==> src/rtl/branch_update_arbiter.sv <==
// branch_update_arbiter: sequences the branch predictor table update port.
// After reset or flush it sweeps every table index writing "not taken", then
// arbitrates two branch resolvers round-robin into a small update FIFO that
// drains one entry per cycle into the predictor.
// Optional feature macro: PRED_STATS_EN adds a saturating mispredict counter.
module branch_update_arbiter #(
  parameter int ADDR_W     = 4,
  parameter int FIFO_DEPTH = 4,
  parameter int CNT_W      = 16
) (
  input  logic                          clk,
  input  logic                          rst,
  input  logic                          flush,
  input  logic                          req0_valid,
  input  logic [ADDR_W-1:0]             req0_addr,
  input  logic                          req0_taken,
  input  logic                          req0_pred,
  output logic                          req0_ready,
  input  logic                          req1_valid,
  input  logic [ADDR_W-1:0]             req1_addr,
  input  logic                          req1_taken,
  input  logic                          req1_pred,
  output logic                          req1_ready,
  output logic                          upd_valid,
  output logic [ADDR_W-1:0]             upd_addr,
  output logic                          upd_result,
  input  logic                          upd_ready,
  output logic                          busy,
  output logic [$clog2(FIFO_DEPTH):0]   fifo_count
`ifdef PRED_STATS_EN
  ,output logic [CNT_W-1:0]             mispredict_count
`endif
);

  localparam int PTR_W = $clog2(FIFO_DEPTH);
  localparam logic [ADDR_W-1:0] LAST_IDX = '1;
  localparam logic [PTR_W:0] FULL_COUNT = (PTR_W+1)'(FIFO_DEPTH);

  typedef enum logic {INIT, RUN} state_t;

  state_t            state;
  logic [ADDR_W-1:0] sweep_idx;
  logic              last_grant;
  logic [PTR_W-1:0]  wr_ptr;
  logic [PTR_W-1:0]  rd_ptr;
  logic [PTR_W:0]    count;
  logic [ADDR_W-1:0] fifo_addr  [FIFO_DEPTH];
  logic              fifo_taken [FIFO_DEPTH];

  logic              full;
  logic              empty;
  logic              can_grant;
  logic              grant0;
  logic              grant1;
  logic              push;
  logic              pop;
  logic [ADDR_W-1:0] push_addr;
  logic              push_taken;

  assign full       = (count == FULL_COUNT);
  assign empty      = (count == '0);
  assign fifo_count = count;
  assign busy       = (state == INIT);

  // Round-robin grant: a lone requester wins, ties go away from last_grant
  always_comb begin
    can_grant  = (state == RUN) && !flush && !full;
    grant0     = can_grant && req0_valid && (!req1_valid || last_grant);
    grant1     = can_grant && req1_valid && (!req0_valid || !last_grant);
    push       = grant0 || grant1;
    push_addr  = grant0 ? req0_addr  : req1_addr;
    push_taken = grant0 ? req0_taken : req1_taken;
    pop        = (state == RUN) && !empty && upd_ready;
    req0_ready = grant0;
    req1_ready = grant1;
  end

  // Update port shows the sweep write during INIT and the FIFO head in RUN
  always_comb begin
    if (state == INIT) begin
      upd_valid  = 1'b1;
      upd_addr   = sweep_idx;
      upd_result = 1'b0;
    end else begin
      upd_valid  = !empty;
      upd_addr   = fifo_addr[rd_ptr];
      upd_result = fifo_taken[rd_ptr];
    end
  end

  // FSM, sweep index, FIFO pointers/occupancy and round-robin history
  always_ff @(posedge clk or negedge rst) begin
    if (!rst) begin
      state      <= INIT;
      sweep_idx  <= '0;
      last_grant <= 1'b1;
      wr_ptr     <= '0;
      rd_ptr     <= '0;
      count      <= '0;
    end else if (flush) begin
      state     <= INIT;
      sweep_idx <= '0;
      wr_ptr    <= '0;
      rd_ptr    <= '0;
      count     <= '0;
    end else begin
      case (state)
        INIT: begin
          if (upd_ready) begin
            if (sweep_idx == LAST_IDX) begin
              state     <= RUN;
              sweep_idx <= '0;
            end else begin
              sweep_idx <= sweep_idx + 1'b1;
            end
          end
        end
        RUN: begin
          if (push) begin
            wr_ptr     <= wr_ptr + 1'b1;
            last_grant <= grant1;
          end
          if (pop) begin
            rd_ptr <= rd_ptr + 1'b1;
          end
          if (push && !pop) begin
            count <= count + 1'b1;
          end else if (pop && !push) begin
            count <= count - 1'b1;
          end
        end
        default: state <= INIT;
      endcase
    end
  end

  // FIFO storage is written only on a grant, so it needs no reset
  always_ff @(posedge clk) begin
    if (push) begin
      fifo_addr[wr_ptr]  <= push_addr;
      fifo_taken[wr_ptr] <= push_taken;
    end
  end

`ifdef PRED_STATS_EN
  logic mispredicted;

  assign mispredicted = (grant0 && (req0_taken != req0_pred)) ||
                        (grant1 && (req1_taken != req1_pred));

  // Saturating count of granted branches whose outcome differed from prediction
  always_ff @(posedge clk or negedge rst) begin
    if (!rst) begin
      mispredict_count <= '0;
    end else if (flush) begin
      mispredict_count <= '0;
    end else if (mispredicted && (mispredict_count != '1)) begin
      mispredict_count <= mispredict_count + 1'b1;
    end
  end
`else
  logic unused_pred;

  assign unused_pred = ^{req0_pred, req1_pred, {CNT_W{1'b0}}};
`endif

endmodule

==> config.mk <==
export PLATFORM = ihp-sg13g2
export DESIGN_NAME = branch_update_arbiter
export DESIGN_NICKNAME = d
export VERILOG_FILES = /design/src/rtl/branch_update_arbiter.sv
export SDC_FILE = /design/constraint.sdc
export NUM_CORES = 1
export LEC_CHECK = 0
export ABC_AREA = 0
export BUFFER_PORTS_ARGS = -buffer_cell sg13g2_buf_2
export CORE_ASPECT_RATIO = 0.6
export CORE_MARGIN = 25
export CORE_UTILIZATION = 40
export DETAILED_ROUTE_END_ITERATION = 6
export GPL_TIMING_DRIVEN = 0
export PLACE_DENSITY = 0.6
export SLEW_MARGIN = 30
export SYNTH_ARGS = -nofsm -noshare
export SYNTH_HDL_FRONTEND = slang
export SYNTH_SLANG_ARGS = --single-unit
==> constraint.sdc <==
create_clock -name clk -period 2.3 [get_ports clk]
set_input_delay 0.46 -clock clk [delete_from_list [all_inputs] [get_ports clk]]
set_output_delay 0.46 -clock clk [all_outputs]
set_load 0.01 [all_outputs]
==> ihp-sg13g2_excerpts/config.mk <==
# Some lines of ihp-sg13g2/config.mk
# The design's config.mk overrides what is set with ?=.
export DONT_USE_CELLS += \
sg13g2_lgcp_1 \
sg13g2_sighold \
sg13g2_slgcp_1 \
sg13g2_dfrbp_2
export IO_PLACER_V ?= Metal2
export IO_PLACER_H ?= Metal3
export CORE_MARGIN ?= 17.5
export PLACE_DENSITY ?= 0.65
export MIN_ROUTING_LAYER    ?= Metal2
export MAX_ROUTING_LAYER    ?= Metal5
==> ihp-sg13g2_excerpts/tech.lef <==
# Some lines of ihp-sg13g2/lef/sg13g2_tech.lef
LAYER Metal2
  TYPE ROUTING ;
  DIRECTION VERTICAL ;
  PITCH 0.48 ;
  WIDTH 0.20 ;
END Metal2
LAYER Metal3
  TYPE ROUTING ;
  DIRECTION HORIZONTAL ;
  PITCH 0.42 ;
  WIDTH 0.20 ;
END Metal3
LAYER Metal4
  TYPE ROUTING ;
  DIRECTION VERTICAL ;
  PITCH 0.48 ;
  WIDTH 0.20 ;
END Metal4
LAYER Metal5
  TYPE ROUTING ;
  DIRECTION HORIZONTAL ;
  PITCH 0.42 ;
  WIDTH 0.20 ;
END Metal5
# Some lines of ihp-sg13g2/lef/sg13g2_stdcell.lef
SITE CoreSite
  CLASS CORE ;
  SIZE 0.48 BY 3.78 ;
END CoreSite
==> ihp-sg13g2_excerpts/setRC.tcl <==
# Some lines of ihp-sg13g2/setRC.tcl
# kohm/um and pF/um, for estimates until the routed wires are extracted.
set_layer_rc -layer Metal2 -resistance 2.53519E-03 -capacitance 1.69121E-04
set_layer_rc -layer Metal3 -resistance 1.54329E-03 -capacitance 1.82832E-04
set_layer_rc -layer Metal4 -resistance 6.31424E-04 -capacitance 1.66454E-04
set_layer_rc -layer Metal5 -resistance 6.84051E-04 -capacitance 8.57431E-05
set_wire_rc -signal -resistance 2.07259E-03 -capacitance 1.73072E-04
set_wire_rc -clock -resistance 2.48603E-03 -capacitance 1.44812E-04
==> ihp-sg13g2_excerpts/cells.lib <==
/* An excerpt, not the whole library; the values are those that the flow read. It holds, for a
   selection of cell families, the type with the most total area after synthesis of the first run.
   It also covers part of the worst setup path after layout of the first run. Delay tables are given
   for some arcs of that path. Further tables are examples, with their first few index points only.
   Other cells, attributes and tables are omitted. */
/* ihp-sg13g2/lib/sg13g2_stdcell_typ_1p20V_25C.lib */
library (sg13g2_stdcell_typ_1p20V_25C) {
  delay_model : table_lookup;
  capacitive_load_unit (1,pf);
  leakage_power_unit : "1pW";
  time_unit : "1ns";
  voltage_unit : "1V";
  nom_temperature : 25;
  nom_voltage : 1.2;
  operating_conditions (sg13g2_stdcell_typ_1p20V_25C) {
    process : 1;
    temperature : 25;
    voltage : 1.2;
  }
  lu_table_template (TIMING_DELAY_7x7ds1) {
    variable_1 : input_net_transition;
    variable_2 : total_output_net_capacitance;
  }
  power_lut_template (passive_POWER_7x1ds1) {
    variable_1 : input_transition_time;
  }
  cell (sg13g2_a21oi_1) {
    area : 9.072;
    cell_leakage_power : 114.477;
    pin (Y) {
      direction : "output";
      function : "!((A1*A2)+B1)";
    }
    pin (A1) {
      direction : "input";
      capacitance : 0.00301392;
      rise_capacitance : 0.00298592;
      fall_capacitance : 0.00304192;
    }
    pin (A2) {
      direction : "input";
      capacitance : 0.00304949;
      rise_capacitance : 0.00309582;
      fall_capacitance : 0.00300316;
    }
    pin (B1) {
      direction : "input";
      capacitance : 0.00287829;
      rise_capacitance : 0.0029488;
      fall_capacitance : 0.00280779;
    }
  }
  cell (sg13g2_buf_1) {
    area : 7.2576;
    pin (X) {
      direction : "output";
      function : "A";
      timing () {
        related_pin : "A";
        timing_sense : positive_unate;
        timing_type : combinational;
        cell_rise (TIMING_DELAY_7x7ds1) {
          index_1 ("0.0186, 0.0966, 0.174, 0.3294, 0.6408, 1.263, 2.5074");
          index_2 ("0.001, 0.0234, 0.039, 0.0648, 0.108, 0.18, 0.3");
          values ( \
            "0.0497009, 0.115315, 0.158891, 0.230819, 0.350969, 0.551218, 0.884669", \
            "0.0829743, 0.149228, 0.192875, 0.26469, 0.385024, 0.585176, 0.91895", \
            "0.103788, 0.170779, 0.214343, 0.286279, 0.406452, 0.606907, 0.940268", \
            "0.132908, 0.202704, 0.246186, 0.317797, 0.437829, 0.63809, 0.971759", \
            "0.172056, 0.249008, 0.292117, 0.363637, 0.483223, 0.683356, 1.01661", \
            "0.224761, 0.315172, 0.358203, 0.429152, 0.5489, 0.747993, 1.08054", \
            "0.295565, 0.406667, 0.45348, 0.525325, 0.64542, 0.845755, 1.1786" \
          );
        }
      }
    }
    pin (A) {
      direction : "input";
      capacitance : 0.00226339;
      rise_capacitance : 0.00229273;
      fall_capacitance : 0.00223405;
    }
  }
  cell (sg13g2_buf_4) {
    area : 14.5152;
    cell_leakage_power : 337.354;
    pin (X) {
      direction : "output";
      function : "A";
    }
    pin (A) {
      direction : "input";
      capacitance : 0.00370215;
      rise_capacitance : 0.0038592;
      fall_capacitance : 0.00354511;
    }
  }
  cell (sg13g2_dfrbpq_1) {
    area : 48.9888;
    cell_leakage_power : 510.516;
    pin (Q) {
      direction : "output";
      function : "IQ";
    }
    pin (CLK) {
      direction : "input";
      capacitance : 0.00276968;
      rise_capacitance : 0.00296935;
      fall_capacitance : 0.00253673;
      internal_power () {
        rise_power (passive_POWER_7x1ds1) {
          index_1 ("0.0186, 0.0966");
          values ( \
            "0.0110468, 0.0106605" \
          );
        }
      }
    }
    pin (D) {
      direction : "input";
      capacitance : 0.00141962;
      rise_capacitance : 0.00140953;
      fall_capacitance : 0.00142972;
    }
    pin (RESET_B) {
      direction : "input";
      capacitance : 0.00508666;
      rise_capacitance : 0.00509659;
      fall_capacitance : 0.00507838;
    }
    ff (IQ,IQN) {
      clear : "RESET_B'";
      clocked_on : "CLK";
      next_state : "D";
    }
  }
  cell (sg13g2_mux2_1) {
    area : 18.144;
    cell_leakage_power : 246.339;
    pin (X) {
      direction : "output";
      function : "(!S*A0)+(S*A1)";
      timing () {
        related_pin : "A1";
        timing_sense : positive_unate;
        timing_type : combinational;
        cell_fall (TIMING_DELAY_7x7ds1) {
          index_1 ("0.0186, 0.0966, 0.174, 0.3294, 0.6408, 1.263, 2.5074");
          index_2 ("0.001, 0.0234, 0.039, 0.0648, 0.108, 0.18, 0.3");
          values ( \
            "0.0969935, 0.171768, 0.209285, 0.267736, 0.364094, 0.52397, 0.790293", \
            "0.128675, 0.204437, 0.242149, 0.300674, 0.397011, 0.557194, 0.823168", \
            "0.152699, 0.230586, 0.268573, 0.327502, 0.423945, 0.58401, 0.850178", \
            "0.188545, 0.271794, 0.310339, 0.370033, 0.467021, 0.627078, 0.893433", \
            "0.239042, 0.332715, 0.372456, 0.432614, 0.529993, 0.690466, 0.957403", \
            "0.306832, 0.41617, 0.459313, 0.521213, 0.618894, 0.779639, 1.04617", \
            "0.400154, 0.532625, 0.581955, 0.649399, 0.748703, 0.910653, 1.17651" \
          );
        }
      }
    }
    pin (A0) {
      direction : "input";
      capacitance : 0.00278055;
      rise_capacitance : 0.00282301;
      fall_capacitance : 0.00273808;
    }
    pin (A1) {
      direction : "input";
      capacitance : 0.00288461;
      rise_capacitance : 0.0029269;
      fall_capacitance : 0.00284232;
    }
    pin (S) {
      direction : "input";
      capacitance : 0.00505031;
      rise_capacitance : 0.00509659;
      fall_capacitance : 0.00500403;
    }
  }
  cell (sg13g2_nor2_1) {
    area : 7.2576;
    cell_leakage_power : 82.9235;
    pin (Y) {
      direction : "output";
      function : "!(A+B)";
    }
    pin (A) {
      direction : "input";
      capacitance : 0.00304068;
      rise_capacitance : 0.00301218;
      fall_capacitance : 0.00306918;
    }
    pin (B) {
      direction : "input";
      capacitance : 0.00291906;
      rise_capacitance : 0.00299277;
      fall_capacitance : 0.00284534;
    }
  }
}
-- The excerpt's cells in the synthesized netlist of the first run
- instances and area (cell ; number ; total area (um2)):
    dfrbpq_1 ; 33 ; 1616.6
    mux2_1 ; 24 ; 435.5
    a21oi_1 ; 9 ; 81.6
    nor2_1 ; 11 ; 79.8
    buf_4 ; 4 ; 58.1
    buf_1 ; 4 ; 29.0
    types not in the excerpt (24) ; 62 ; 814.7
    total ; 147 ; 3115.3

-- Cell delays on the worst setup path of the routed design of the first run
With extracted wires. A load is pins plus wire; the timer also models wire resistance, so a delay can differ from the table's value at that load.
- kind: flip-flop to output port
- launch clock arrival: 0.2139 ns
- arcs (cell ; pins ; transitions ; wire delay to the input (ns) ; input transition (ns) ; load (pF) ; arc delay (ns)):
    dfrbpq_1 ; CLK->Q ; rise->rise ; 0.0000 ; 0.0390 ; 0.0027 ; 0.1711
    buf_1 ; A->X ; rise->rise ; 0.0000 ; 0.0233 ; 0.0797 ; 0.2734
    mux4_1 ; S0->X ; rise->fall ; 0.0017 ; 0.3273 ; 0.0140 ; 0.3428
    mux2_1 ; A1->X ; fall->fall ; 0.0003 ; 0.0768 ; 0.0040 ; 0.1308
    buf_2 ; A->X ; fall->fall ; 0.0000 ; 0.0386 ; 0.0140 ; 0.0877
- arrival time: 1.2222 ns
- data required time: 1.8400 ns
- setup slack: 0.6178 ns

==> reports/results.ini, run 1 <==
[status]
outcome=complete, no violations

[clock_tree]
cts_sinks=33
cts_setup_buffers=0
clk_latency_ns=0.22
cts_buffer_depth=2
clkTransAtPathRegs_ns=0.04
cts.repair.resized=0
htreeDepth=3
tritoncts=done
cts-root-buf=buf_4
cts_buffers=9
hold_buffers=0

[worst_setup_path]
r2r_cells=6
r2r-end=fifo_addr[2][2]$_DFFE_PP_
path_delay_family=multiplexers
end_kind=primary output
cp_cell_sequence=buf_1 -> mux4_1 -> mux2_1 -> buf_2
r2r_slack_ns=1.02
cp-start-kind=flop
cp_max_fo=7
cp_slowest_cell=mux4_1
worstPathRequired_ns=1.84
r2r-start=fifo_count[0]$_DFFE_PN0P_
path_buf_inv=2
path_class=flop to primary output
arrival_ns=1.22
crit_path_max_incr_delay_ns=0.34

[synth]
yosysMostFrequentCell=dfrbpq_1
yosysWarnings=1
yosysSeqAreaShare_pct=51.9
yosys.area.top_type=dfrbpq_1
ys_types=30
synth_seq_cells=33
synth_top_area_share_pct=51.9
syn_area_um2=3120
yosys-top-cells-count=dfrbpq_1, mux2_1, nor2_1, a21oi_1, nand2_1
avgSynthCellArea_um2=21.2
synthFlopType=dfrbpq_1
netlist_instances=147
synth.area.top_cells=dfrbpq_1, mux2_1, mux4_1

[timing]
setup_viol=0
slew_headroom_pct=86.9
fin_tns_setup_ns=0
rsz0062_at_grt=no
max_freq_ghz=0.594
fin_hold_ws_ns=0.319
min_period_ns=1.68
drv_fanout=0
period_share_pct=73.1
slew_viol_final=0
hold_violations=0
fin_worst_skew_ns=0.00438
tightest_slew_ns=0.327

[grt]
grt_max_degree=9
grt_antenna_before_repair=0
grt_pass1_wl_mm=9.30
grt.overflow.total=0
track_usage_pct=4.40
grt_pass1_vias=1326

[floorplanning]
ioPinCount=30
fp-row-count=17
die_w_um=164
fp.dieArea_um2=19400
core_area_um2=7280
nWellTaps=0
die_h_um=118
initial_utilization_pct=42.8

[placement]
hpwl_mm=4.53
dp.cells=199
io_buffers=27
place.gp.congestion=0.479
place_area_um2=3540

[drt]
viasPerCell=5.59
wl_metal3_mm=2.55
drc=0
drt-total-wl_mm=5.78
via_count=1202
dr.pass1.iters=4
avgRoutedWirePerCell_um=26.9
drt_iter0_drc=72
wl_metal4_um=81
wirelength_metal2_mm=3.15
ant_nets=0

[finish]
stdcell_count=215
fillers=430
multi_input_area_um2=1370
drive_gt1_share_pct=22.8
syn2layout_area_growth_pct=19.1
utilization_pct=51.0
n_antenna_cell=0
fin_nets=228
final_cell_area_um2=3710
regArea_um2=1620

[power_and_ir_drop]
peakVddDrop_mv=2.45
p_leak_nw=237
p_per_area_nw_per_um2=300

[min_path]
hold_path.startpoint=fifo_addr[3][1]$_DFFE_PP_
min_path_cells=1
min_path_type=flop to flop
hold_end=fifo_addr[3][1]$_DFFE_PP_

[job]
maxCapViolations=0

worst max-delay path by stage:
| stage | cells past startpoint | start | slack (ns) | to |
|---|---|---|---|---|
| 2_1_floorplan | 5 | flush | 0.96 | req0_ready |
| 3_3_place_gp | 7 | flush | 0.72 | req0_ready |
| 3_5_place_dp | 7 | flush | 0.71 | req0_ready |
| 4_1_cts | 4 | rd_ptr[0]$_DFFE_PN0P_ | 0.58 | upd_addr[3] |
| 5_1_grt | 4 | rd_ptr[0]$_DFFE_PN0P_ | 0.51 | upd_addr[3] |
| 6_report | 4 | rd_ptr[0]$_DFFE_PN0P_ | 0.62 | upd_addr[3] |
routing by layer:
layer / part of all wire, % / GRT usage, % / vias to the layer above
Metal4: 1.4 / 0.0934 / 0
Metal1: - / - / 655
Metal2: 54 / 10.7 / 534
Metal5: 0 / 0 / -
Metal3: 44 / 7.22 / 13
cell families after synthesis:
kind of cell / share of synthesized area, %
AO/OA/AOI/OAI: 4.54
XOR/XNOR: 3.73
buffers and inverters: 3.96
flip-flops: 51.9
multiplexers: 23.3
other: 0.233
AND/OR/NAND/NOR: 12.3
cell usage in the layout (no fill, tap or decap), drive strengths merged:
master	n
a21o	1
a21oi	9
a221oi	2
and2	4
and3	1
and4	1
buf	51
dfrbpq	33
inv	12
mux2	29
mux4	5
nand2	8
nand2b	3
nand3	6
nand3b	2
nor2	12
nor2b	3
nor3	1
o21ai	2
or2	1
or3	1
tiehi	20
xnor2	4
xor2	4
power breakdown:
| group | total (mW) | internal (mW) | switching [mW] |
|---|---|---|---|
| Clock | 0.298 | 0.152 | 0.145 |
| Sequential | 0.778 | 0.776 | 0.00226 |
| Combinational | 0.0372 | 0.0173 | 0.0199 |
stage by stage:
| stage | setup WS, ns | power [mW] |
|---|---|---|
| detailed placement | 0.714 | 0.825 |
| global placement | 0.723 | 0.822 |
| finish | 0.618 | 1.11 |
| floorplan | 0.959 | 0.805 |
| CTS | 0.579 | 1.12 |
| global route | 0.506 | 1.15 |
area by class of cell:
| cell class | instances | share of cell area [%] |
|---|---|---|
| Buffer | 9 | 2.59 |
| Clock buffer | 9 | 3.52 |
| Clock inverter | 7 | 1.03 |
| Inverter | 5 | 0.733 |
| Multi-Input combinational cell | 99 | 36.9 |
| Sequential cell | 33 | 43.6 |
| Tie cell | 20 | 3.91 |
| Timing Repair Buffer | 33 | 7.78 |
state kept, by name (all words and copies together), names as in the netlist:
name and flops:
rd_ptr 2, state 1, sweep_idx 4, fifo_count 3
fifo_addr 16, fifo_taken 4, wr_ptr 2, last_grant 1
(Power assumes the default switching activity.)
==> run 2: changes to the inputs <==
--- a/config.mk
+++ b/config.mk
@@ -12,7 +12,7 @@
 export CORE_UTILIZATION = 40
 export DETAILED_ROUTE_END_ITERATION = 6
 export GPL_TIMING_DRIVEN = 0
-export PLACE_DENSITY = 0.6
+export PLACE_DENSITY = 0.62
 export SLEW_MARGIN = 30
 export SYNTH_ARGS = -nofsm -noshare
 export SYNTH_HDL_FRONTEND = slang
==> constraint.sdc (replaced) <==
create_clock -name clk -period 1.4 [get_ports clk]
set_input_delay 0.28 -clock clk [delete_from_list [all_inputs] [get_ports clk]]
set_output_delay 0.28 -clock clk [all_outputs]
set_load 0.01 [all_outputs]
==> run 2 against run 1 <==
Clock skew fell by 0.0012 ns. Worst hold slack got worse by 0.11 ns. Final area barely moved.
==> reports/results.ini, run 2 (same netlist as run 1, synthesis figures left out) <==
[clock_tree]
cts_buffer_depth=2  ; unchanged
clk_latency_ns=0.22  ; about the same
hold_buffers=0  ; unchanged
clkTransAtPathRegs_ns=0.04  ; about the same
cts_buffers=9  ; unchanged
cts_setup_buffers=0  ; unchanged
cts.repair.resized=2  ; +2
tritoncts=done
cts_sinks=33  ; unchanged
htreeDepth=3  ; unchanged
cts-root-buf=buf_4

[grt]
grt_pass1_vias=1366  ; +3.0%
grt.overflow.total=0  ; unchanged
track_usage_pct=4.45  ; +0.046 points
grt_antenna_before_repair=0  ; unchanged
grt_max_degree=9  ; unchanged
grt_pass1_wl_mm=9.37  ; +0.77%

[timing]
slew_headroom_pct=90.4  ; +3.5 points
hold_violations=0  ; unchanged
period_share_pct=94.5
rsz0062_at_grt=yes
fin_worst_skew_ns=0.00319  ; -0.00119 ns
fin_hold_ws_ns=0.209  ; -0.110 ns
max_freq_ghz=0.756
tightest_slew_ns=0.241  ; -0.0866 ns
drv_fanout=0  ; unchanged
min_period_ns=1.32
worst_slack_ns=0.0771  ; -0.541 ns
slew_viol_final=0  ; unchanged
setup_viol=0  ; unchanged

[floorplanning]
nWellTaps=0  ; unchanged
die_w_um=164  ; unchanged
core_area_um2=7280  ; unchanged
fp-row-count=17  ; unchanged
die_h_um=118  ; unchanged
fp.dieArea_um2=19400  ; unchanged
initial_utilization_pct=42.8  ; unchanged
ioPinCount=30  ; unchanged

[worst_setup_path]
crit_path_max_incr_delay_ns=0.23  ; -0.11 ns
cp_slowest_cell=dfrbpq_2
startpoint=fifo_count[0]$_DFFE_PN0P_
r2r_slack_ns=0.17  ; -0.85 ns
path_class=flop to primary output
crit_path_end=req0_ready
cp_max_fo=8  ; +1
r2r-end=fifo_addr[0][3]$_DFFE_PP_
r2r_cells=7  ; +1
cp_cell_sequence=nor2_2 -> a21oi_1 -> nand3_1 -> buf_4 -> inv_1 -> buf_2
end_kind=primary output
cp-start-kind=flop
r2r-start=state$_DFF_PN0_
worstPathRequired_ns=1.12  ; -0.72 ns
arrival_ns=1.04  ; -0.18 ns

[finish]
mostFrequentLayoutCells=dfrbpq_1, buf_2, mux2_1
final_common_cell=dfrbpq_1
fin_nets=227  ; -0.44%
largest_reg_flops=16  ; unchanged
syn2layout_area_growth_pct=19.2  ; about the same
final_cell_area_um2=3710  ; about the same
regMostFlops=fifo_addr
n_antenna_cell=0  ; unchanged
largestRegisters=fifo_addr (16), fifo_taken (4), sweep_idx (4)
stdcell_count=214  ; -0.47%
drive_gt1_share_pct=25.2  ; +2.4 points

[placement]
place_ws_ns=-0.0237  ; -0.738 ns
place_area_um2=3540  ; unchanged
io_buffers=27  ; unchanged
dp.cells=199  ; unchanged
place.gp.congestion=0.481  ; +0.52%
hpwl_mm=4.55  ; +0.56%

[power_and_ir_drop]
finalPower_mw=1.83  ; +65%
peakVddDrop_mv=2.70  ; +10%
p_leak_nw=241  ; +1.5%
p_per_area_nw_per_um2=494  ; +65%

[min_path]
min_path_type=input port to flop

[drt]
viasPerCell=5.70  ; +2.0%
dr.pass1.iters=4  ; unchanged
avgRoutedWirePerCell_um=27.0  ; +0.22%
drt_iter0_drc=91  ; +26%
ant_nets=0  ; unchanged
drt-total-wl_mm=5.77  ; -0.24%
drc=0  ; unchanged
via_count=1220  ; +1.5%

[job]
maxCapViolations=0  ; unchanged

[status]
outcome=complete, no violations

run 2: stage by stage:
stage	TNS, ns	utilization, %
4_1_cts	0	50.9
2_1_floorplan	0	-
3_5_place_dp	-0.0922	48.7
6_report	0	51.0
5_1_grt	-0.0267	51.0
3_3_place_gp	0	48.1
run 2: worst min-delay path by stage:
| stage | from | endpoint | slack (ns) | depth (start not counted) |
|---|---|---|---|---|
| floorplan | last_grant$_DFFE_PN1P_ | last_grant$_DFFE_PN1P_ | 0.29 | 2 |
| global placement | last_grant$_DFFE_PN1P_ | last_grant$_DFFE_PN1P_ | 0.30 | 2 |
| detailed placement | fifo_count[2]$_DFFE_PN0P_ | fifo_count[2]$_DFFE_PN0P_ | 0.31 | 2 |
| CTS | flush | fifo_count[2]$_DFFE_PN0P_ | 0.20 | 2 |
| global route | flush | fifo_count[2]$_DFFE_PN0P_ | 0.19 | 2 |
| finish | flush | fifo_count[2]$_DFFE_PN0P_ | 0.21 | 2 |
run 2: cell type report:
type | instances | area [um^2]
Fill cell | 412 | 3570
Clock buffer | 9 | 131
Inverter | 5 | 27.2
Timing Repair Buffer | 33 | 290
Clock inverter | 7 | 38.1
Multi-Input combinational cell | 99 | 1370
Sequential cell | 33 | 1620
Buffer | 8 | 88.9
Tie cell | 20 | 145
run 2: routing by layer:
layer,up-vias,track usage (%),wire length [um]
Metal4,0,0.0233,51
Metal1,653,-,-
Metal3,23,7.21,2590
Metal5,-,0,0
Metal2,544,11.0,3130
run 2: where the power goes:
| group | switching [mW] | internal (mW) |
|---|---|---|
| clock | 0.243 | 0.250 |
| combinational | 0.0329 | 0.0284 |
| sequential | 0.00356 | 1.28 |
run 2: critical path: cells and delay by family (launching register included):
kind / cells / cell delay [ns]
buffers and inverters: 3 / 0.25
DFF: 1 / 0.23
and+or+nand+nor: 2 / 0.22
AOI/OAI and AO/OA: 1 / 0.13
==> run 3: changes to the inputs <==
--- a/config.mk
+++ b/config.mk
@@ -11,8 +11,8 @@
 export CORE_MARGIN = 25
 export CORE_UTILIZATION = 40
 export DETAILED_ROUTE_END_ITERATION = 6
-export GPL_TIMING_DRIVEN = 0
 export PLACE_DENSITY = 0.62
+export REMOVE_ABC_BUFFERS = 1
 export SLEW_MARGIN = 30
 export SYNTH_ARGS = -nofsm -noshare
 export SYNTH_HDL_FRONTEND = slang
==> run 3 against run 2 <==
Worst hold slack improved by 0.016 ns. Clock skew is 0.0029 ns higher. Critical path depth is 3 lower. Sequential power barely moved. Worst setup slack better by 0.011 ns. Non-clock buffer count is 4 lower. Power fell by 0.67%. Combinational power shrank 3%. Sequential cell count is the same. Global-route usage fell by 0.22 points.
==> reports/results.ini, run 3 (same netlist as run 1, synthesis figures left out) <==
[status]
outcome=complete, no violations

[timing]
tightest_slew_ns=0.219  ; -0.0218 ns
fin_tns_setup_ns=0  ; unchanged
slew_viol_final=0  ; unchanged
hold_violations=0  ; unchanged
fin_worst_skew_ns=0.00614  ; +0.00294 ns
rsz0062_at_grt=no
max_freq_ghz=0.762  ; +0.85%
period_share_pct=93.7  ; -0.80 points
slew_headroom_pct=91.3  ; +0.87 points
min_period_ns=1.31  ; -0.0112 ns
setup_viol=0  ; unchanged
drv_fanout=0  ; unchanged

[finish]
n_antenna_cell=0  ; unchanged
largestRegisters=fifo_addr (16), fifo_taken (4), sweep_idx (4)
final_common_cell=dfrbpq_1
syn2layout_area_growth_pct=17.4
regMostFlops=fifo_addr
drive_gt1_share_pct=23.3  ; -1.9 points
final_cell_area_um2=3660  ; -1.5%
fillers=413  ; +0.24%
largest_reg_flops=16  ; unchanged
mostFrequentLayoutCells=dfrbpq_1, buf_2, mux2_1
fin_nets=223  ; -1.8%

[drt]
drt-total-wl_mm=5.45  ; -5.5%
dr.pass1.iters=4  ; unchanged
avgRoutedWirePerCell_um=26.0  ; -3.7%
viasPerCell=5.34  ; -6.3%
drc=0  ; unchanged
ant_nets=0  ; unchanged
drt_iter0_drc=31  ; -66%
via_count=1122  ; -8.0%

[clock_tree]
cts_buffers=9  ; unchanged
clkTransAtPathRegs_ns=0.04  ; about the same
clk_latency_ns=0.22  ; about the same
htreeDepth=3  ; unchanged
cts_buffer_depth=2  ; unchanged
cts_sinks=33  ; unchanged
hold_buffers=0  ; unchanged
tritoncts=done
cts_setup_buffers=0  ; unchanged
cts-root-buf=buf_4

[worst_setup_path]
cp_max_fo=6  ; -2
worstPathRequired_ns=1.12  ; about the same
path_class=flop to primary output
end_kind=primary output
cp-start-kind=flop
arrival_ns=1.03  ; about the same

[placement]
place.gp.congestion=0.481  ; about the same
place_area_um2=3480  ; -1.8%
hpwl_mm=4.26  ; -6.4%
io_buffers=27  ; unchanged

[floorplanning]
die_h_um=118  ; unchanged
ioPinCount=30  ; unchanged
die_w_um=164  ; unchanged
initial_utilization_pct=42.8  ; unchanged
core_area_um2=7280  ; unchanged
fp.dieArea_um2=19400  ; unchanged
fp-row-count=17  ; unchanged
nWellTaps=0  ; unchanged

[job]
maxCapViolations=0  ; unchanged

[grt]
grt_pass1_vias=1298  ; -5.0%
track_usage_pct=4.23  ; -0.22 points
grt_max_degree=9  ; unchanged
grt_antenna_before_repair=0  ; unchanged
grt_pass1_wl_mm=8.87  ; -5.3%
grt.overflow.total=0  ; unchanged

[power_and_ir_drop]
p_leak_nw=243  ; +1.1%
peakVddDrop_mv=10.6  ; +290%
p_per_area_nw_per_um2=498  ; +0.85%

[min_path]
min_path_type=input port to flop

## run 3: final timing paths
kind | startpoint | endpoint | slack (ns) | cells after the start
worst max-delay path | rd_ptr[0]$_DFFE_PN0P_ | upd_addr[0] | 0.09 | 3
worst min-delay path | flush | wr_ptr[1]$_DFFE_PN0P_ | 0.22 | 2
worst max register to register | fifo_count[0]$_DFFE_PN0P_ | fifo_addr[2][1]$_DFFE_PP_ | 0.20 | 7
worst min register to register | fifo_addr[2][3]$_DFFE_PP_ | fifo_addr[2][3]$_DFFE_PP_ | 0.32 | 1
max in group asynchronous | rst | fifo_count[1]$_DFFE_PN0P_ | 0.82 | 2
min in group asynchronous | rst | fifo_count[2]$_DFFE_PN0P_ | 0.30 | 1
## run 3: power by group
group | internal [mW] | switching, mW
Sequential | 1.28 | 0.00311
Combinational | 0.0276 | 0.0321
Clock | 0.250 | 0.233
## run 3: repair_timing
item	CTS	global route
hold endpoints to repair	0	0
resized for setup	1	4
endpoints found under the setup margin	4	1
pin swaps	0	0
## run 3: layer usage
| layer | vias to the layer above | track usage (%) | wire length [um] |
|---|---|---|---|
| Metal5 | - | 0 | 0 |
| Metal4 | 0 | 0 | 12 |
| Metal3 | 4 | 7.13 | 2500 |
| Metal2 | 473 | 10.1 | 2940 |
| Metal1 | 645 | - | - |
## run 3: layout make-up
type | instances | area, um^2 | share of cell area [%]
clock inverters | 7 | 38.1 | 1.04
tie cells | 20 | 145 | 3.97
multi-input cells | 99 | 1370 | 37.4
clock buffers | 9 | 131 | 3.57
repair buffers | 37 | 325 | 8.88
flip-flops and latches | 33 | 1620 | 44.4
inverters | 5 | 27.2 | 0.744
## run 3: per-stage QoR
step	hold slack [ns]	worst slack, ns	cells	util [%]	power (mW)
2_1_floorplan	0.291	0.214	157	-	1.32
3_3_place_gp	0.305	0.112	194	47.8	1.35
3_5_place_dp	0.311	0.0584	194	47.8	1.35
4_1_cts	0.220	0.00377	210	50.1	1.84
5_1_grt	0.220	0.0145	210	50.2	1.89
6_report	0.225	0.0883	210	50.2	1.82
## run 3: critical path, cell delays in order, from the launching register on
cell and delay [ns]:
dfrbpq_2 0.29, mux4_1 0.31, a21o_1 0.13, buf_2 0.08
